This design was run with modified .lib files in place of the original ASAP7 PDK's. Gate delays, capacitances and power were changed (see the excerpt below), so these are not the results of the original ASAP7. The PDK's .lef, .gds and wire RC files are unchanged.

File: config.mk
export PLATFORM = asap7
export DESIGN_NAME = fir_x_scheduler
export DESIGN_NICKNAME = d
export VERILOG_FILES = /design/src/rtl/fir_x_scheduler_pkg.sv /design/src/rtl/fir_x_scheduler_line_counter.sv /design/src/rtl/fir_x_scheduler.sv
export SDC_FILE = /design/constraint.sdc
export NUM_CORES = 1
export LEC_CHECK = 0
export BUFFER_PORTS_ARGS = -buffer_cell BUFx4_ASAP7_75t_R
export CORE_MARGIN = 2.5
export CORE_UTILIZATION = 59
export CORNER = TC
export DETAILED_ROUTE_END_ITERATION = 12
export PLACE_DENSITY_LB_ADDON = 0.05
export SKIP_LAST_GASP = 1
export SLEW_MARGIN = 5
export SYNTH_ARGS = -nofsm -noshare
export SYNTH_HDL_FRONTEND = slang
export SYNTH_HIERARCHICAL = 1
export SYNTH_MINIMUM_KEEP_SIZE = 0
export SYNTH_SLANG_ARGS = --single-unit
export TC_NLDM_LIB_FILES = /design/modified/asap7sc7p5t_AO_RVT_TT_nldm_211120.lib /design/modified/asap7sc7p5t_INVBUF_RVT_TT_nldm_220122.lib /design/modified/asap7sc7p5t_OA_RVT_TT_nldm_211120.lib /design/modified/asap7sc7p5t_SIMPLE_RVT_TT_nldm_211120.lib /design/modified/asap7sc7p5t_SEQ_RVT_TT_nldm_220123.lib
File: constraint.sdc
# times in ps, capacitances in fF
create_clock -name clk -period 305 [get_ports clk]
set_input_delay 15.25 -clock clk [delete_from_list [all_inputs] [get_ports clk]]
set_output_delay 15.25 -clock clk [all_outputs]
set_load 5 [all_outputs]
File: src/rtl/fir_x_scheduler_pkg.sv
`default_nettype none
// ============================================================================
// Module  : fir_x_scheduler_pkg
// Brief   : Shared FIR constants and the x-scheduler state encoding.
// Revision: 1.0 - initial release
// ============================================================================
package fir_x_scheduler_pkg;

  // Largest horizontal decimation factor supported by the FIR datapath
  localparam int FIR_MAX_FACTOR   = 7;
  localparam int FIR_MAX_FACTOR_W = $clog2(FIR_MAX_FACTOR + 1);

  typedef enum logic [2:0] {
    ST_IDLE  = 3'd0,
    ST_ACCUM = 3'd1,
    ST_HOLD  = 3'd2,
    ST_EMIT  = 3'd3,
    ST_CLEAR = 3'd4
  } state_e;

endpackage
`default_nettype wire

File: src/rtl/fir_x_scheduler_line_counter.sv
`default_nettype none
// ============================================================================
// Module  : line_counter
// Brief   : Column / line position tracker for the x scheduler.
// Revision: 1.0 - initial release
// ============================================================================
module line_counter #(
  parameter int WIDTH_W  = 12,
  parameter int HEIGHT_W = 12
) (
  input  logic                clk,
  input  logic                rst_n,
  input  logic                clr,
  input  logic                adv,
  input  logic [WIDTH_W-1:0]  width,
  input  logic [HEIGHT_W-1:0] height,
  output logic                col_last,
  output logic                line_last
);

  logic [WIDTH_W-1:0]  col_q,  col_d;
  logic [HEIGHT_W-1:0] line_q, line_d;

  // Position flags and next-position logic; column wraps at line end
  always_comb begin
    col_last  = (col_q == width - WIDTH_W'(1));
    line_last = (line_q == height - HEIGHT_W'(1));
    col_d     = col_q;
    line_d    = line_q;
    if (clr) begin
      col_d  = '0;
      line_d = '0;
    end else if (adv) begin
      if (col_last) begin
        col_d  = '0;
        line_d = line_last ? '0 : line_q + HEIGHT_W'(1);
      end else begin
        col_d = col_q + WIDTH_W'(1);
      end
    end
  end

  // Position registers
  always_ff @(posedge clk or negedge rst_n) begin
    if (!rst_n) begin
      col_q  <= '0;
      line_q <= '0;
    end else begin
      col_q  <= col_d;
      line_q <= line_d;
    end
  end

endmodule
`default_nettype wire

File: src/rtl/fir_x_scheduler.sv
`default_nettype none
// ============================================================================
// Module  : fir_x_scheduler
// Brief   : Sequences pixel groups of D samples into the FIR phase registers,
//           strobes the FIR output latch and manages the output handshake.
// Revision: 1.0 - initial release
// ============================================================================
module fir_x_scheduler
  import fir_x_scheduler_pkg::*;
#(
  parameter int MAX_FACTOR = FIR_MAX_FACTOR,
  parameter int WIDTH_W    = 12,
  parameter int HEIGHT_W   = 12
) (
  input  logic                clk,
  input  logic                rst_n,
  input  logic                cfg_valid,
  input  logic [2:0]          cfg_factor,
  input  logic [WIDTH_W-1:0]  cfg_width,
  input  logic [HEIGHT_W-1:0] cfg_height,
  output logic                cfg_err,
  input  logic                pix_valid,
  input  logic [7:0]          pix_data,
  output logic                pix_ready,
  output logic [7:0]          cur_p,
  output logic [2:0]          sel,
  output logic                stream_in,
  output logic                xout_rdy,
  input  logic                dn_ready,
  output logic                out_valid,
  output logic                out_eol,
  output logic                busy,
  output logic                frame_done
);

  localparam logic [2:0] MAX_F = 3'(MAX_FACTOR);

  state_e                      state_q, state_d;
  logic [2:0]                  factor_q, factor_d;
  logic [WIDTH_W-1:0]          width_q, width_d;
  logic [HEIGHT_W-1:0]         height_q, height_d;
  logic [FIR_MAX_FACTOR_W-1:0] phase_q, phase_d;
  logic                        grp_eol_q, grp_eol_d;
  logic                        grp_last_q, grp_last_d;
  logic                        out_valid_q, out_valid_d;
  logic                        out_eol_q, out_eol_d;
  logic                        out_last_q, out_last_d;
  logic                        cfg_err_q, cfg_err_d;

  logic cfg_ok, beat, grp_done, hs, cnt_clr, col_last, line_last;

  line_counter #(
    .WIDTH_W  (WIDTH_W),
    .HEIGHT_W (HEIGHT_W)
  ) u_line_counter (
    .clk       (clk),
    .rst_n     (rst_n),
    .clr       (cnt_clr),
    .adv       (beat),
    .width     (width_q),
    .height    (height_q),
    .col_last  (col_last),
    .line_last (line_last)
  );

  // Next-state logic: config capture, group accumulation and output handshake
  always_comb begin
    cfg_ok   = (cfg_factor != 3'd0) && (cfg_factor <= MAX_F) &&
               (cfg_width != '0) && (cfg_height != '0);
    beat     = (state_q == ST_ACCUM) && pix_valid;
    grp_done = beat && ((phase_q == factor_q - 3'd1) || col_last);
    hs       = out_valid_q && dn_ready;

    state_d    = state_q;
    factor_d   = factor_q;
    width_d    = width_q;
    height_d   = height_q;
    phase_d    = phase_q;
    grp_eol_d  = grp_eol_q;
    grp_last_d = grp_last_q;
    out_eol_d  = out_eol_q;
    out_last_d = out_last_q;
    cfg_err_d  = 1'b0;
    cnt_clr    = 1'b0;

    case (state_q)
      ST_IDLE: begin
        if (cfg_valid) begin
          if (cfg_ok) begin
            factor_d   = cfg_factor;
            width_d    = cfg_width;
            height_d   = cfg_height;
            grp_last_d = 1'b0;
            cnt_clr    = 1'b1;
            state_d    = ST_CLEAR;
          end else begin
            cfg_err_d = 1'b1;
          end
        end
      end
      ST_ACCUM: begin
        if (beat) begin
          phase_d = phase_q + 3'd1;
        end
        if (grp_done) begin
          grp_eol_d  = col_last;
          grp_last_d = col_last && line_last;
          // The output latch may only be overwritten once its value is taken
          state_d    = (!out_valid_q || dn_ready) ? ST_EMIT : ST_HOLD;
        end
      end
      ST_HOLD: begin
        if (!out_valid_q || dn_ready) begin
          state_d = ST_EMIT;
        end
      end
      ST_EMIT: begin
        out_eol_d  = grp_eol_q;
        out_last_d = grp_last_q;
        state_d    = ST_CLEAR;
      end
      ST_CLEAR: begin
        // Zeroing the phase registers here also pads a partial line-end group
        phase_d = '0;
        state_d = grp_last_q ? ST_IDLE : ST_ACCUM;
      end
      default: begin
        state_d = ST_IDLE;
      end
    endcase

    // A new result landing wins over the handshake that retires the old one
    if (state_q == ST_EMIT) begin
      out_valid_d = 1'b1;
    end else if (hs) begin
      out_valid_d = 1'b0;
    end else begin
      out_valid_d = out_valid_q;
    end
  end

  // State and control registers
  always_ff @(posedge clk or negedge rst_n) begin
    if (!rst_n) begin
      state_q     <= ST_IDLE;
      factor_q    <= '0;
      width_q     <= '0;
      height_q    <= '0;
      phase_q     <= '0;
      grp_eol_q   <= 1'b0;
      grp_last_q  <= 1'b0;
      out_valid_q <= 1'b0;
      out_eol_q   <= 1'b0;
      out_last_q  <= 1'b0;
      cfg_err_q   <= 1'b0;
    end else begin
      state_q     <= state_d;
      factor_q    <= factor_d;
      width_q     <= width_d;
      height_q    <= height_d;
      phase_q     <= phase_d;
      grp_eol_q   <= grp_eol_d;
      grp_last_q  <= grp_last_d;
      out_valid_q <= out_valid_d;
      out_eol_q   <= out_eol_d;
      out_last_q  <= out_last_d;
      cfg_err_q   <= cfg_err_d;
    end
  end

  // Output decode from state; everything idles at zero
  always_comb begin
    pix_ready  = (state_q == ST_ACCUM);
    cur_p      = (state_q == ST_ACCUM) ? pix_data : 8'd0;
    sel        = (state_q == ST_ACCUM) ? phase_q : 3'd0;
    stream_in  = (state_q == ST_ACCUM) || (state_q == ST_HOLD) ||
                 (state_q == ST_EMIT);
    xout_rdy   = (state_q == ST_EMIT);
    out_valid  = out_valid_q;
    out_eol    = out_valid_q && out_eol_q;
    busy       = (state_q != ST_IDLE);
    frame_done = hs && out_last_q;
    cfg_err    = cfg_err_q;
  end

endmodule
`default_nettype wire

File: asap7_excerpts/config.mk
# Some lines of asap7/config.mk
# A value set with ?= is a default, which the design's own settings replace.
export DONT_USE_CELLS          = *x1p*_ASAP7* *xp*_ASAP7*
export DONT_USE_CELLS          += SDF* ICG*
export IO_PLACER_H             ?= M4
export IO_PLACER_V             ?= M5
export PLACE_DENSITY ?= 0.60
export MIN_ROUTING_LAYER       ?= M2
export MIN_CLK_ROUTING_LAYER   ?= M4
export MAX_ROUTING_LAYER       ?= M7
File: asap7_excerpts/tech.lef
# Some lines of asap7/lef/asap7_tech_1x_201209.lef
LAYER M1
  TYPE ROUTING ;
  DIRECTION VERTICAL ;
  PITCH 0.036 ;
  WIDTH 0.018 ;
END M1
LAYER M2
  TYPE ROUTING ;
  DIRECTION HORIZONTAL ;
  WIDTH 0.018 ;
  PITCH 0.045 0.036 ;
END M2
LAYER M3
  TYPE ROUTING ;
  DIRECTION VERTICAL ;
  PITCH 0.036 ;
  WIDTH 0.018 ;
END M3
LAYER M4
  TYPE ROUTING ;
  DIRECTION HORIZONTAL ;
  PITCH 0.048 ;
  WIDTH 0.024 ;
END M4
LAYER M5
  TYPE ROUTING ;
  DIRECTION VERTICAL ;
  PITCH 0.048 ;
  WIDTH 0.024 ;
END M5
LAYER M6
  TYPE ROUTING ;
  DIRECTION HORIZONTAL ;
  PITCH 0.064 ;
  WIDTH 0.032 ;
END M6
LAYER M7
  TYPE ROUTING ;
  DIRECTION VERTICAL ;
  PITCH 0.064 ;
  WIDTH 0.032 ;
  TYPE ROUTING ;
  DIRECTION VERTICAL ;
END M7
# Some lines of asap7/lef/asap7sc7p5t_28_R_1x_220121a.lef
SITE asap7sc7p5t
  CLASS CORE ;
  SIZE 0.054 BY 0.270 ;
END asap7sc7p5t
File: asap7_excerpts/setRC.tcl
# Some lines of asap7/setRC.tcl
# Resistance in kohm and capacitance in fF, per um of wire. Final timing uses extracted values instead.
set_layer_rc -layer M2 -resistance 4.62311E-02 -capacitance 1.84542E-01
set_layer_rc -layer M3 -resistance 3.63251E-02 -capacitance 1.53955E-01
set_layer_rc -layer M4 -resistance 2.03083E-02 -capacitance 1.89434E-01
set_layer_rc -layer M5 -resistance 1.93005E-02 -capacitance 1.71593E-01
set_layer_rc -layer M6 -resistance 1.18619E-02 -capacitance 1.76146E-01
set_layer_rc -layer M7 -resistance 1.25311E-02 -capacitance 1.47030E-01
set_wire_rc -signal -resistance 3.23151E-02 -capacitance 1.73323E-01
set_wire_rc -clock -resistance 5.13971E-02 -capacitance 1.44549E-01
File: asap7_excerpts/modified/cells.lib
/* modified .lib (not the original values) */
/* Excerpt of the modified library that the flow read. It holds, for a selection of cell families,
   the type with the most total area after synthesis (run 1). Some cells of the worst setup path
   after layout (run 1) are included. Some of that path's arcs have their delay table, with only the
   index points near the path's slews and loads. Of an arc's conditions, only those that set its
   delay on the path are kept. The other tables are samples, cut to their first index points. All
   files have the units and conditions of the first. Other cells, attributes and tables are omitted.
   */
/* /design/modified/asap7sc7p5t_AO_RVT_TT_nldm_211120.lib (modified) */
library (asap7sc7p5t_AO_RVT_TT_nldm_211120) {
  delay_model : table_lookup;
  capacitive_load_unit (1,ff);
  leakage_power_unit : "1pW";
  time_unit : "1ps";
  voltage_unit : "1V";
  nom_voltage : 0.7;
  lu_table_template (delay_template_7x7_x1) {
    variable_1 : input_net_transition;
    variable_2 : total_output_net_capacitance;
  }
  cell (AO21x1_ASAP7_75t_R) {
    area : 0.08748;
    leakage_power () {
      value : 76.4398;
    }
    pin (Y) {
      direction : output;
      function : "(A1 * A2) + (B)";
      max_capacitance : 46.08;
      timing () {
        related_pin : "A1";
        timing_sense : positive_unate;
        timing_type : combinational;
        cell_rise (delay_template_7x7_x1) {
          index_1 ("5, 10");
          index_2 ("0.72, 1.44, 2.88");
          values ( \
            "10.7702, 12.8842, 16.7254", \
            "11.4859, 13.5988, 17.4365" \
          );
        }
      }
    }
    pin (A1) {
      direction : input;
      capacitance : 0.528224;
    }
    pin (A2) {
      direction : input;
      capacitance : 0.541519;
    }
    pin (B) {
      direction : input;
      capacitance : 0.5422;
    }
  }
}
/* /design/modified/asap7sc7p5t_INVBUF_RVT_TT_nldm_220122.lib (modified) */
library (asap7sc7p5t_INVBUF_RVT_TT_nldm_211120) {
  lu_table_template (delay_template_7x7_x1) {
    variable_1 : input_net_transition;
    variable_2 : total_output_net_capacitance;
  }
  cell (BUFx2_ASAP7_75t_R) {
    area : 0.0729;
    leakage_power () {
      value : 80.4913;
    }
    pin (Y) {
      direction : output;
      function : "A";
      max_capacitance : 92.16;
      timing () {
        related_pin : "A";
        timing_sense : positive_unate;
        timing_type : combinational;
        cell_rise (delay_template_7x7_x1) {
          index_1 ("5, 10");
          index_2 ("1.44, 2.88");
          values ( \
            "10.2835, 12.2968", \
            "11.3629, 13.334" \
          );
        }
      }
    }
    pin (A) {
      direction : input;
      capacitance : 0.480851;
    }
  }
  cell (INVx1_ASAP7_75t_R) {
    area : 0.04374;
    leakage_power () {
      value : 29.1605;
    }
    pin (Y) {
      direction : output;
      function : "!A";
      max_capacitance : 46.08;
      timing () {
        related_pin : "A";
        timing_sense : negative_unate;
        timing_type : combinational;
        cell_rise (delay_template_7x7_x1) {
          index_1 ("10, 20, 40");
          index_2 ("1.44, 2.88");
          values ( \
            "6.38875, 9.5221", \
            "8.39773, 11.6405", \
            "11.3842, 15.5299" \
          );
        }
      }
    }
    pin (A) {
      direction : input;
      capacitance : 0.626127;
    }
  }
}
/* /design/modified/asap7sc7p5t_OA_RVT_TT_nldm_211120.lib (modified) */
library (asap7sc7p5t_OA_RVT_TT_nldm_211120) {
  lu_table_template (delay_template_7x7_x1) {
    variable_1 : input_net_transition;
    variable_2 : total_output_net_capacitance;
  }
  cell (OAI21x1_ASAP7_75t_R) {
    area : 0.11664;
    leakage_power () {
      value : 131.68;
    }
    pin (Y) {
      direction : output;
      function : "(!A1 * !A2) + (!B)";
      max_capacitance : 46.08;
      timing () {
        related_pin : "A1";
        timing_sense : negative_unate;
        timing_type : combinational;
        cell_rise (delay_template_7x7_x1) {
          index_1 ("5, 10, 20");
          index_2 ("0.72, 1.44");
          values ( \
            "6.81886, 8.69972", \
            "7.82008, 9.71982", \
            "9.89683, 11.8952" \
          );
        }
      }
    }
    pin (A1) {
      direction : input;
      capacitance : 0.734184;
    }
    pin (A2) {
      direction : input;
      capacitance : 0.628648;
    }
    pin (B) {
      direction : input;
      capacitance : 0.825455;
    }
  }
}
/* /design/modified/asap7sc7p5t_SIMPLE_RVT_TT_nldm_211120.lib (modified) */
library (asap7sc7p5t_SIMPLE_RVT_TT_nldm_211120) {
  lu_table_template (delay_template_7x7_x1) {
    variable_1 : input_net_transition;
    variable_2 : total_output_net_capacitance;
  }
  power_lut_template (power_template_7x7_x1) {
    variable_1 : input_transition_time;
    variable_2 : total_output_net_capacitance;
  }
  cell (AND2x4_ASAP7_75t_R) {
    area : 0.1458;
    pin (Y) {
      direction : output;
      function : "(A * B)";
      max_capacitance : 184.32;
      timing () {
        related_pin : "B";
        timing_sense : positive_unate;
        timing_type : combinational;
        cell_rise (delay_template_7x7_x1) {
          index_1 ("5, 10");
          index_2 ("2.88, 5.76");
          values ( \
            "16.9948, 20.2641", \
            "18.3628, 21.6208" \
          );
        }
      }
    }
    pin (A) {
      direction : input;
      capacitance : 0.726202;
    }
    pin (B) {
      direction : input;
      capacitance : 0.700356;
    }
  }
  cell (AND3x1_ASAP7_75t_R) {
    area : 0.08748;
    leakage_power () {
      value : 57.4332;
    }
    pin (Y) {
      direction : output;
      function : "(A * B * C)";
      max_capacitance : 46.08;
      internal_power () {
        related_pin : "C";
        rise_power (power_template_7x7_x1) {
          index_1 ("5, 10");
          index_2 ("0.72, 1.44, 2.88");
          values ( \
            "0.0846118, 0.0883027, 0.0922698", \
            "0.0818294, 0.0853512, 0.089342" \
          );
        }
      }
    }
    pin (A) {
      direction : input;
      capacitance : 0.418726;
    }
    pin (B) {
      direction : input;
      capacitance : 0.392641;
    }
    pin (C) {
      direction : input;
      capacitance : 0.392126;
    }
  }
  cell (NAND2x1_ASAP7_75t_R) {
    area : 0.08748;
    leakage_power () {
      value : 61.1278;
    }
    pin (Y) {
      direction : output;
      function : "(!A) + (!B)";
      max_capacitance : 46.08;
      timing () {
        related_pin : "B";
        timing_sense : negative_unate;
        timing_type : combinational;
        cell_fall (delay_template_7x7_x1) {
          index_1 ("20, 40");
          index_2 ("0.72, 1.44, 2.88");
          values ( \
            "8.2748, 10.6181, 14.374", \
            "10.452, 13.6884, 18.7654" \
          );
        }
      }
    }
    pin (A) {
      direction : input;
      capacitance : 0.910968;
    }
    pin (B) {
      direction : input;
      capacitance : 0.911105;
    }
  }
  cell (NOR2x1_ASAP7_75t_R) {
    area : 0.08748;
    leakage_power () {
      value : 65.6502;
    }
    pin (Y) {
      direction : output;
      function : "(!A * !B)";
      max_capacitance : 46.08;
      timing () {
        related_pin : "B";
        timing_sense : negative_unate;
        timing_type : combinational;
        cell_fall (delay_template_7x7_x1) {
          index_1 ("5, 10, 20, 40");
          index_2 ("1.44, 2.88");
          values ( \
            "5.26497, 7.79413", \
            "6.1171, 8.71574", \
            "7.86207, 10.5295", \
            "10.3744, 13.8883" \
          );
        }
      }
    }
    pin (A) {
      direction : input;
      capacitance : 0.680925;
    }
    pin (B) {
      direction : input;
      capacitance : 0.691682;
    }
  }
  cell (OR2x2_ASAP7_75t_R) {
    area : 0.08748;
    leakage_power () {
      value : 79.5986;
    }
    pin (Y) {
      direction : output;
      function : "(A) + (B)";
      max_capacitance : 92.16;
    }
    pin (A) {
      direction : input;
      capacitance : 0.385105;
    }
    pin (B) {
      direction : input;
      capacitance : 0.395781;
    }
  }
  cell (OR3x1_ASAP7_75t_R) {
    area : 0.08748;
    pin (Y) {
      direction : output;
      function : "(A) + (B) + (C)";
      max_capacitance : 46.08;
      timing () {
        related_pin : "C";
        timing_sense : positive_unate;
        timing_type : combinational;
        cell_fall (delay_template_7x7_x1) {
          index_1 ("10, 20, 40");
          index_2 ("0.72, 1.44, 2.88, 5.76, 11.52");
          values ( \
            "24.1314, 27.1168, 32.0554, 40.5733, 56.4555", \
            "25.8649, 28.8461, 33.7643, 42.31, 58.1921", \
            "28.9258, 31.9364, 36.8887, 45.4103, 61.3253" \
          );
        }
      }
    }
    pin (A) {
      direction : input;
      capacitance : 0.449547;
    }
    pin (B) {
      direction : input;
      capacitance : 0.420327;
    }
    pin (C) {
      direction : input;
      capacitance : 0.420544;
    }
  }
  cell (TIEHIx1_ASAP7_75t_R) {
    area : 0.04374;
    leakage_power () {
      value : 0.73654;
    }
    pin (H) {
      direction : output;
      function : "1";
    }
  }
  cell (XNOR2x2_ASAP7_75t_R) {
    area : 0.16038;
    leakage_power () {
      value : 139.557;
    }
    pin (Y) {
      direction : output;
      function : "(A * B) + (!A * !B)";
      max_capacitance : 92.16;
      internal_power () {
        related_pin : "B";
        when : "!A";
        rise_power (power_template_7x7_x1) {
          index_1 ("5, 10");
          index_2 ("1.44, 2.88, 5.76");
          values ( \
            "0.435825, 0.442801, 0.449656", \
            "0.432301, 0.438988, 0.445592" \
          );
        }
      }
    }
    pin (A) {
      direction : input;
      capacitance : 0.700312;
    }
    pin (B) {
      direction : input;
      capacitance : 0.677051;
    }
  }
  cell (XOR2x2_ASAP7_75t_R) {
    area : 0.16038;
    pin (Y) {
      direction : output;
      function : "(A * !B) + (!A * B)";
      max_capacitance : 92.16;
      timing () {
        related_pin : "B";
        timing_sense : negative_unate;
        timing_type : combinational;
        when : "A";
        cell_rise (delay_template_7x7_x1) {
          index_1 ("10, 20");
          index_2 ("1.44, 2.88");
          values ( \
            "17.1375, 19.0328", \
            "18.8697, 20.7647" \
          );
        }
      }
    }
    pin (A) {
      direction : input;
      capacitance : 0.663003;
    }
    pin (B) {
      direction : input;
      capacitance : 0.699862;
    }
  }
}
/* /design/modified/asap7sc7p5t_SEQ_RVT_TT_nldm_220123.lib (modified) */
library (asap7sc7p5t_SEQ_RVT_TT_nldm_220123) {
  lu_table_template (delay_template_7x7) {
    variable_1 : input_net_transition;
    variable_2 : total_output_net_capacitance;
  }
  power_lut_template (passive_power_template_7x1) {
    variable_1 : input_transition_time;
  }
  cell (DFFASRHQNx1_ASAP7_75t_R) {
    area : 0.37908;
    leakage_power () {
      value : 282.784;
    }
    pin (QN) {
      direction : output;
      function : "IQN";
      max_capacitance : 46.08;
      timing () {
        related_pin : "CLK";
        timing_sense : non_unate;
        timing_type : rising_edge;
        cell_rise (delay_template_7x7) {
          index_1 ("5, 10, 20, 40");
          index_2 ("2.88, 5.76");
          values ( \
            "33.8008, 41.1365", \
            "34.6998, 42.036", \
            "36.4488, 43.7824", \
            "39.3474, 46.6831" \
          );
        }
      }
    }
    pin (CLK) {
      direction : input;
      capacitance : 0.421238;
      internal_power () {
        when : "(!D * !RESETN * !SETN * !QN)";
        rise_power (passive_power_template_7x1) {
          index_1 ("5, 10, 20");
          values ( \
            "0.38183, 0.377674, 0.370696" \
          );
        }
      }
    }
    pin (D) {
      direction : input;
      capacitance : 0.511128;
    }
    pin (RESETN) {
      direction : input;
      capacitance : 0.673209;
    }
    pin (SETN) {
      direction : input;
      capacitance : 0.9823;
    }
    ff (IQN,IQNN) {
      clear : "!SETN";
      clocked_on : "CLK";
      next_state : "!D";
      preset : "!RESETN";
    }
  }
}
(results with the modified .lib)
# The excerpt's cells in the synthesized netlist (run 1)
# lib_cell count area_um2
set synth_cells_by_type {}
lappend synth_cells_by_type {DFFASRHQNx1 63 23.882}
lappend synth_cells_by_type {AND3x1 49 4.287}
lappend synth_cells_by_type {XNOR2x2 24 3.849}
lappend synth_cells_by_type {XOR2x2 21 3.368}
lappend synth_cells_by_type {INVx1 62 2.712}
lappend synth_cells_by_type {OR2x2 28 2.449}
lappend synth_cells_by_type {AO21x1 27 2.362}
lappend synth_cells_by_type {OR3x1 26 2.274}
lappend synth_cells_by_type {BUFx2 25 1.822}
lappend synth_cells_by_type {OAI21x1 14 1.633}
lappend synth_cells_by_type {NAND2x1 15 1.312}
lappend synth_cells_by_type {NOR2x1 14 1.225}
lappend synth_cells_by_type {AND2x4 1 0.146}
lappend synth_cells_by_type {TIEHIx1 2 0.087}
lappend synth_cells_by_type {{types not in the excerpt (23)} 112 12.801}
lappend synth_cells_by_type {total 483 64.210}

# Slew, load and delay along the final worst setup path (run 1)
# With extracted wires. A load is pins plus wire; the timer also models wire resistance, so a delay can differ from the table's value at that load.
dict set report layout_launch {
  kind {register to register}
  launch_clock_arrival_ps 34.7
}
# lib_cell arc edges wire_delay_in_ps input_slew_ps output_load_fF arc_delay_ps
set layout_arcs {}
lappend layout_arcs {DFFASRHQNx1 {CLK -> QN} {rise -> rise} 0.0 18.9 4.47 39.9}
lappend layout_arcs {NAND2x1 {B -> Y} {rise -> fall} 0.9 29.0 1.58 12.4}
lappend layout_arcs {OR3x1 {C -> Y} {fall -> fall} 0.1 14.5 4.02 36.0}
lappend layout_arcs {INVx1 {A -> Y} {fall -> rise} 0.4 29.3 1.64 10.2}
lappend layout_arcs {NOR2x1 {B -> Y} {rise -> fall} 0.1 12.1 2.20 7.7}
lappend layout_arcs {OR5x1 {D -> Y} {fall -> fall} 0.4 11.1 1.39 41.7}
lappend layout_arcs {OR3x1 {C -> Y} {fall -> fall} 0.1 17.7 2.54 32.1}
lappend layout_arcs {OR3x1 {C -> Y} {fall -> fall} 0.2 20.5 2.66 32.9}
lappend layout_arcs {OR3x1 {C -> Y} {fall -> fall} 0.3 21.2 1.20 28.0}
lappend layout_arcs {XOR2x2 {B -> Y} {fall -> rise} 0.1 12.7 0.80 16.7}
lappend layout_arcs {AND2x4 {B -> Y} {rise -> rise} 0.1 4.9 0.63 14.4}
dict set report layout_path_end {
  t_arrival_ps 309.6
  required_ps 329.5
  setup_slack_ps 19.9
}

(results with the modified .lib)
==> results of run 1 <==
## routing by layer
| metal | vias to the layer above | global-route usage, % | routed length, um |
|---|---|---|---|
| M7 | - | 0 | 0 |
| M5 | 0 | 2.551 | 54 |
| M4 | 41 | 1.780 | 116 |
| M1 | 1777 | - | - |
| M3 | 271 | 12.14 | 608 |
| M2 | 2571 | 15.07 | 516 |
| M6 | 0 | 0 | 0 |
## synth_stat cells, types with 15 or more instances
cell / n
DFFASRHQNx1: 63
OR2x2: 28
INVx1: 62
AND3x1: 49
AO21x1: 27
XOR2x2: 21
BUFx2: 25
XNOR2x2: 24
AND2x2: 22
NAND2x1: 15
OR3x1: 26
OR4x1: 16
## path summary, 6_finish.rpt
check,to,cells after the start,from,slack (ps)
setup / recovery,u_line_counter/col_q[11]$_DFFE_PN0P_,10,state_q[1]$_DFFE_PN0P_,20
hold / removal,u_line_counter/line_q[3]$_DFFE_PN0P_,2,rst_n,2
min in group clk,out_valid$_DFFE_PN0P_,3,dn_ready,5
max in group asynchronous,width_q[3]$_DFFE_PN0P_,2,rst_n,270
hold reg to reg,grp_eol_q$_DFFE_PN0P_,1,grp_eol_q$_DFFE_PN0P_,29
setup reg to reg,u_line_counter/col_q[11]$_DFFE_PN0P_,10,state_q[1]$_DFFE_PN0P_,20
## timing repair
item / in CTS / in global routing
gates resized for setup: 0 / 0
endpoints found under the hold margin: 5 / 0
hold buffers: 2 / 0
## cell families after synthesis
kind of cell | after synthesis | synth area share (%)
xor+xnor | 46 | 11.51
other cells | 2 | 0.1362
buf+inv | 94 | 8.379
flops | 63 | 37.19
simple gates | 193 | 27.91
compound gates | 85 | 14.87
## power groups by stage
stage / Clock, W / Combinational (W) / Sequential [W]
2_1_floorplan: 0 / 0.000688 / 0.000538
3_3_place_gp: 0 / 0.000784 / 0.000548
3_5_place_dp: 0 / 0.000797 / 0.000550
4_1_cts: 0.000153 / 0.000800 / 0.000542
5_1_grt: 0.000161 / 0.000837 / 0.000548
6_report: 0.000152 / 0.000799 / 0.000541
## sequential cells by signal, summed over array words and instances (netlist names)
name,cells
grp_eol_q,1
state_q,3
out_last_q,1
grp_last_q,1
out_valid,1
cfg_err,1
width_q,12
u_line_counter/line_q,12
u_line_counter/col_q,12
factor_q,3
height_q,12
out_eol_q,1
phase_q,3
## stage by stage
stage | hold WS [ps] | instances | worst slack, ps | utilization [%]
final | 1.935 | 672 | 19.89 | 72.07
after global placement | 29.51 | 654 | 16.01 | 70.64
after CTS | 3.918 | 672 | 22.39 | 72.07
after global routing | 0.3109 | 672 | 12.62 | 72.07
after detailed placement | 29.18 | 654 | 12.74 | 70.64
after floorplan | 4.245 | 544 | 11.25 | -
## layout make-up
| cell class | instances | area, um^2 |
|---|---|---|
| clock buffer | 14 | 1.196 |
| clock inverter | 2 | 0.1458 |
| fill | 554 | 28.93 |
| inverter | 62 | 2.712 |
| multi-input combinational | 324 | 34.86 |
| sequential | 63 | 23.88 |
| tap | 74 | 2.158 |
| tie | 63 | 2.756 |
| timing repair buffer | 70 | 6.940 |
==> impl_metrics.toml, run 1 <==
[power]
power.switching_w = 0.0005107
total_power_w = 0.001492
share_comb_of_total_power_pct = 53.5
pwr-share-seq_pct = 36.3
cellPowerDensity_nw_per_um2 = 19990
ir_drop_mv = 9.175
clockPowerShare_pct = 10.2
p_int_w = 0.0009813
power_leakage_nw = 38.36
switching_share_pct = 34.23

[synthesis]
yosys.area.top_type = "DFFASRHQNx1"
synth_top_flop_cell = "DFFASRHQNx1"
syn_area_um2 = 64.21
synthArstFlopShare_pct = 100.0
ys_warn_count = 33
synth.top_cell.area_share_pct = 37.19
synth.area.top_cells = "DFFASRHQNx1, AND3x1, XNOR2x2, XOR2x2, INVx1"
synth_cells = 483
seq_area_frac_synth_pct = 37.19
synth.avg_cell_area_um2 = 0.1329
synth-seq-cells = 63
ys_types = 37

[layout]
most-common-layout-cells = "DFFASRHQNx1, TIEHIx1, INVx1"
stdcell_area_um2 = 74.65
syn2layout_area_growth_pct = 16.26
final_layout_size_suffix_gt1_share_pct = 35.28
fin_nets = 633
num_antenna_cells = 0

[grt]
grt_usage_pct = 6.463
grt_start_max_net_pins = 64
grt_pass1_vias = 4202
grt_pass1_wl_um = 2057
grt_overflow = 0

[sta]
clock-skew-final_ps = 3.144
relSlewSlack_pct = 67.28
fin_crit_sh_pct = 93.48
clock.fmax_mhz = 3507
worst_pin_slew_ps = 104.7
final-max-slew-violation-count = 0
rsz0062_at_grt = "false"
setup_violations = 0
tns_ps = 0
layout_min_cycle_time_ps = 285.1
hold_violations = 0

[drt]
vias = 4660
avgRoutedWirePerCell_um = 1.929
drt-initial-drc-count = 128
routed_wl_um = 1296
drc = 0
antenna_left = 0
drt_pass1_iterations = 5
viasPerCell = 6.935

[critical_path]
path_cells = "NAND2x1 -> OR3x1 -> INVx1 -> NOR2x1 -> OR5x1 -> OR3x1 -> OR3x1 -> OR3x1 -> XOR2x2 -> AND2x4"
critPathTopFamily = "simple AND/OR/NAND/NOR gates"
crit_buf_inv = 1
cp.required_ps = 330
crit_slowest_cell = "OR5x1"
crit_path_max_incr_delay_ps = 42
critical_path.max_fanout = 6
critPathCaptureType = "flip-flop"
criticalPathCategory = "reg -> reg"
critPathMostFrequentCell = "OR3x1"
arrival_ps = 310
cp-start-kind = "flip-flop"

[place]
placed_area_um2 = 73.16
gp_congestion = 0.5422
io_buffers = 58
dp_hpwl_um = 1012

[die]
io-pin-count = 59
dieArea_um2 = 238.1
die_x_um = 15.43
start_util_pct = 61.99
rows = 37
die_h_um = 15.43
core_area_um2 = 103.6

[clock_tree]
root_buffer = "BUFx2"
max-clock-path-buffers = 2
cts_buffers = 9
insertion_delay_ps = 35
cts_setup_buffers = 0
cts.reportedPaths.clkPinSlew_ps = 19
cts_tree = "done"
cts_sinks = 63
htreeDepth = 3

[job]
cap_violations = 0

[run_status]
outcome = "completed"

[worst_hold_path]
worst_hold_path_type = "in -> async"
Note: power is estimated with default switching activity, not from simulation.
==> run 2: changes to the inputs <==
Settings changed: ABC_AREA from default to 1, CORE_UTILIZATION 59 to 60.
(results with the modified .lib)
==> impl_metrics.toml, run 2 <==
[run_status]
outcome = "completed"

[power]
p_int_w = 0.001202
power.switching_w = 0.0007947
clockPowerShare_pct = 8.1
power_leakage_nw = 42.69
switching_share_pct = 39.81
total_power_w = 0.001996
cellPowerDensity_nw_per_um2 = 21610
share_comb_of_total_power_pct = 57.4
ir_drop_mv = 7.490
pwr-share-seq_pct = 34.5

[drt]
viasPerCell = 5.940
antenna_left = 0
routed_wl_um = 1439
avgRoutedWirePerCell_um = 1.667
drt_pass1_iterations = 4
vias = 5126
drc = 0
drt-initial-drc-count = 69

[die]
die_x_um = 16.51
io-pin-count = 59
core_area_um2 = 126.7
die_h_um = 16.51
dieArea_um2 = 272.4
rows = 41
start_util_pct = 62.68

[grt]
grt_usage_pct = 6.839
grt_start_max_net_pins = 64
grt_pass1_vias = 4965
grt_overflow = 0
grt_pass1_wl_um = 2400

[critical_path]
cp-start-kind = "flip-flop"
arrival_ps = 227
critical_path.max_fanout = 24
cp.required_ps = 331
critPathCaptureType = "flip-flop"
criticalPathCategory = "reg -> reg"

[clock_tree]
cts_sinks = 63
insertion_delay_ps = 36
ctsResizeCount = 0
cts.reportedPaths.clkPinSlew_ps = 12
max-clock-path-buffers = 2
htreeDepth = 3
cts_hold_buf = 28
cts_tree = "done"
cts_buffers = 9
cts_setup_buffers = 0
root_buffer = "BUFx4"

[layout]
multi_input_area_um2 = 47.02
final_common_cell = "NOR2x1"
fillerInstances = 666
syn2layout_area_growth_pct = 16.32
utilization_pct = 72.91
final_layout_size_suffix_gt1_share_pct = 25.86
most-common-layout-cells = "NOR2x1, INVx1, BUFx4"
seq_area_um2 = 23.88
num_antenna_cells = 0
fin_nets = 817

[place]
dp_hpwl_um = 1152
gp_congestion = 0.5576
io_buffers = 58
pre_cts_ws_ps = 105.0

[sta]
fin_crit_sh_pct = 66.10
final-max-slew-violation-count = 0
fin_hold_ws_ps = 1.917
rsz0062_at_grt = "false"
setup_violations = 0
layout_min_cycle_time_ps = 201.6
clock-skew-final_ps = 2.129
worst_pin_slew_ps = 117.4
relSlewSlack_pct = 63.32
fin_ws_ps = 103.4
tns_ps = 0
hold_violations = 0
clock.fmax_mhz = 4960

[synthesis]
synthArstFlopShare_pct = 100.0
synth.avg_cell_area_um2 = 0.1255
syn_area_um2 = 79.43
synth_top_flop_cell = "DFFASRHQNx1"
synth_common_cells = "NOR2x1, INVx1, DFFASRHQNx1"
ys_types = 25
synth.area.top_cells = "DFFASRHQNx1, NOR2x1, NOR3x1, INVx1, AOI21x1"
synth-seq-cells = 63
seq_area_frac_synth_pct = 30.07
synth_cells = 633
synth.most_common_cell = "NOR2x1"
ys_warn_count = 33
synth.top_cell.area_share_pct = 30.07
yosys.area.top_type = "DFFASRHQNx1"

[worst_hold_path]
worst_hold_path_type = "in -> async"

[job]
cap_violations = 0
## run 2: changes by cell type after synthesis, moves of 11 or more
| cell | previous run | this run |
|---|---|---|
| AND3x1 | 49 | 9 |
| AO21x1 | 27 | 6 |
| AOI21x1 | 5 | 46 |
| BUFx2 | 25 | 9 |
| INVx1 | 62 | 150 |
| NOR2x1 | 14 | 161 |
| NOR2x2 | 0 | 18 |
| NOR3x1 | 3 | 50 |
| OR2x2 | 28 | 0 |
| OR3x1 | 26 | 0 |
| OR4x1 | 16 | 0 |
| XNOR2x2 | 24 | 11 |
| XOR2x2 | 21 | 32 |
## run 2: worst paths after layout
check | slack, ps | to | start | cells after the start
worst max register to register | 103 | u_line_counter/line_q[4]$_DFFE_PN0P_ | width_q[4]$_DFFE_PN0P_ | 12
min in group clk | 5 | factor_q[0]$_DFFE_PN0P_ | cfg_factor[0] | 4
worst min register to register | 34 | height_q[11]$_DFFE_PN0P_ | height_q[11]$_DFFE_PN0P_ | 3
worst max-delay path | 103 | u_line_counter/line_q[4]$_DFFE_PN0P_ | width_q[4]$_DFFE_PN0P_ | 12
worst min-delay path | 2 | width_q[5]$_DFFE_PN0P_ | rst_n | 2
max in group asynchronous | 267 | height_q[10]$_DFFE_PN0P_ | rst_n | 2
## run 2: cell type report
cell class                 count  area share, %
tie                           63          2.982
timing repair buffer          90          8.979
inverter                     152          7.227
sequential                    63          25.85
multi-input combinational    398          50.89
tap                           82          2.588
clock buffer                  11          1.199
clock inverter                 4         0.2840
## run 2: cell families after synthesis
kind of cell	after synthesis	synth area share, %
flops	63	30.07
xor+xnor	45	9.123
buf+inv	170	10.63
simple gates	275	38.99
other cells	2	0.1101
compound gates	78	11.09
## run 2: critical path: stages, from the launching register on
cell and delay [ps]:
DFFASRHQNx1 29, INVx1 11, NOR2x1 8, NAND2x1 17, NOR2x1 8, XOR2x1 12
XOR2x2 12, NOR3x1 8, AOI21x1 6, BUFx3 19, NOR2x2 36, NOR2x1 14
NOR2x2 5
## run 2: power groups by stage
stage                     sequential, W  combinational, W  clock (W)
final                          0.000689           0.00115   0.000162
after global routing           0.000698           0.00121   0.000175
after CTS                      0.000689           0.00115   0.000165
after detailed placement       0.000696           0.00114          0
after global placement         0.000695           0.00112          0
after floorplan                0.000674           0.00103          0
## run 2: layer usage
metal,GRT usage [%],share of wire [%],wire length [um],vias up
M7,0,0,0,-
M3,14.02,50,724,192
M4,1.888,7.1,102,36
M2,15.09,40,570,2808
M6,0,0,0,0
M5,2.230,2.8,41,2
M1,-,-,-,2088
## run 2: per-stage QoR
stage	instance area [um^2]	std cells
floorplan	82.10	694
global placement	88.91	819
detailed placement	88.91	819
CTS	92.32	862
global route	92.39	863
finish	92.39	863
==> run 3: changes to the inputs <==
Settings changed: CORE_UTILIZATION 60 to 55.
Clock period 305 ps to 180 ps, I/O delays scaled along.
(results with the modified .lib)
==> impl_metrics.toml, run 3 (synthesis results as in run 2) <==
[layout]
fillerInstances = 755
syn2layout_area_growth_pct = 21.88
fin_nets = 863
num_antenna_cells = 0
most-common-layout-cells = "NOR2x1, INVx1, BUFx4"
final_common_cell = "NOR2x1"
stdcell_area_um2 = 96.81
final_layout_size_suffix_gt1_share_pct = 30.68

[sta]
worst_pin_slew_ps = 98.72
tns_ps = 0
fin_crit_sh_pct = 95.56
final-max-slew-violation-count = 0
clock.fmax_mhz = 5814
layout_min_cycle_time_ps = 172.0
relSlewSlack_pct = 69.15
clock-skew-final_ps = 2.404
setup_violations = 0
rsz0062_at_grt = "false"
hold_violations = 0

[drt]
routed_wl_um = 1491
drc = 0
antenna_left = 0
avgRoutedWirePerCell_um = 1.631
viasPerCell = 5.710
drt_pass1_iterations = 4
drt-initial-drc-count = 111
wl_m2_um = 592
vias = 5219
m4_wirelength_um = 110
wl_m3_um = 745

[clock_tree]
cts.reportedPaths.clkPinSlew_ps = 14
insertion_delay_ps = 36
cts_tree = "done"
cts_buffers = 9
cts_sinks = 63
htreeDepth = 3
root_buffer = "BUFx4"
max-clock-path-buffers = 2

[critical_path]
crit_path_max_incr_delay_ps = 31
critical_path.max_fanout = 5
critPathMostFrequentCell = "NOR2x1"
cp.required_ps = 207
arrival_ps = 199
cp-start-kind = "flip-flop"
crit_slowest_cell = "DFFASRHQNx1"
critPathCaptureType = "flip-flop"
criticalPathCategory = "reg -> reg"
path_cells = "INVx2 -> NOR2x1 -> NAND2x2 -> NOR2x1 -> XOR2x1 -> XOR2x2 -> NOR3x1 -> AND2x4 -> AOI21x1 -> OAI21x1 -> OAI21x1 -> NOR3x1 -> NOR2x1"

[job]
cap_violations = 0

[grt]
grt_usage_pct = 6.429
grt_overflow = 0
grt_pass1_vias = 5130
grt_pass1_wl_um = 2419
grt_start_max_net_pins = 64

[place]
placed_area_um2 = 90.56
dp_hpwl_um = 1149
gp_congestion = 0.5215
io_buffers = 58

[power]
power_leakage_nw = 46.05
cellPowerDensity_nw_per_um2 = 36630
ir_drop_mv = 13.59

[die]
core_area_um2 = 138.6
rows = 43
die_h_um = 17.02
die_x_um = 17.02
start_util_pct = 57.33
dieArea_um2 = 289.6
io-pin-count = 59

[worst_hold_path]
worst_hold_path_type = "in -> async"

[run_status]
outcome = "completed"
run 3: changes by cell type in the layout (fill, tap and decap cells not counted), moves of 2 or more:
cell / change
INVx1: -3
BUFx2: +28
INVx3: +2
BUFx3: +14
BUFx6f: +3
run 3: worst paths after layout:
check / start / end / slack [ps] / cells after the start
max: width_q[3]$_DFFE_PN0P_ / grp_last_q$_DFFE_PN0P_ / 8 / 13
min: rst_n / width_q[4]$_DFFE_PN0P_ / 2 / 2
max reg2reg: width_q[3]$_DFFE_PN0P_ / grp_last_q$_DFFE_PN0P_ / 8 / 13
min reg2reg: width_q[11]$_DFFE_PN0P_ / width_q[11]$_DFFE_PN0P_ / 34 / 3
max in group asynchronous: rst_n / height_q[9]$_DFFE_PN0P_ / 153 / 2
min in group clk: pix_valid / state_q[1]$_DFFE_PN0P_ / 3 / 5
run 3: worst max-delay path: cells and delay by family, from the launching register on:
| kind | cells | cell delay (ps) |
|---|---|---|
| AOI/OAI and AO/OA | 3 | 25 |
| xor gates and xnor gates | 2 | 27 |
| buffers and inverters | 1 | 6 |
| DFF | 1 | 31 |
| and+or+nand+nor | 7 | 70 |
run 3: layout make-up:
type	count	area (um^2)	share of cell area [%]
multi-input combinational	398	47.15	48.70
sequential	63	23.88	24.67
timing repair buffer	136	12.07	12.47
inverter	152	6.736	6.958
tie	63	2.756	2.846
tap	86	2.508	2.590
clock buffer	10	1.239	1.280
clock inverter	6	0.4666	0.4819
run 3: stage by stage:
stage	total power [W]	utilization, %	hold WS [ps]	worst slack [ps]	instances
floorplan	0.002888	-	-2.005	0.2396	694
CTS	0.003550	69.64	1.223	0.5781	912
global placement	0.003159	65.36	26.23	9.137	838
global route	0.003693	69.87	1.922	0.8555	914
detailed placement	0.003196	65.36	26.35	3.994	838
finish	0.003547	69.87	1.924	8.000	914
run 3: report_power, final:
group	total [W]	switching, W	internal, W	leakage [nW]
registers	0.00117	0.000160	0.00101	10.9
logic	0.00205	0.00107	0.000985	33.9
clock network	0.000329	0.000164	0.000165	1.23
total	0.00355	0.00139	0.00216	46.0
run 3: metal layers:
metal | share of wire [%] | global-route usage (%)
M6 | 0 | 0
M5 | 2.8 | 1.690
M3 | 50 | 13.23
M2 | 40 | 14.26
M7 | 0 | 0
M4 | 7.4 | 1.956
run 3: repair_timing:
| item | in CTS | in global routing |
|---|---|---|
| endpoints found under the hold margin | 59 | 0 |
| resized for setup | 0 | 4 |
| setup endpoints to repair | 0 | 4 |
| hold buffers | 58 | 0 |
| setup buffers | 0 | 2 |
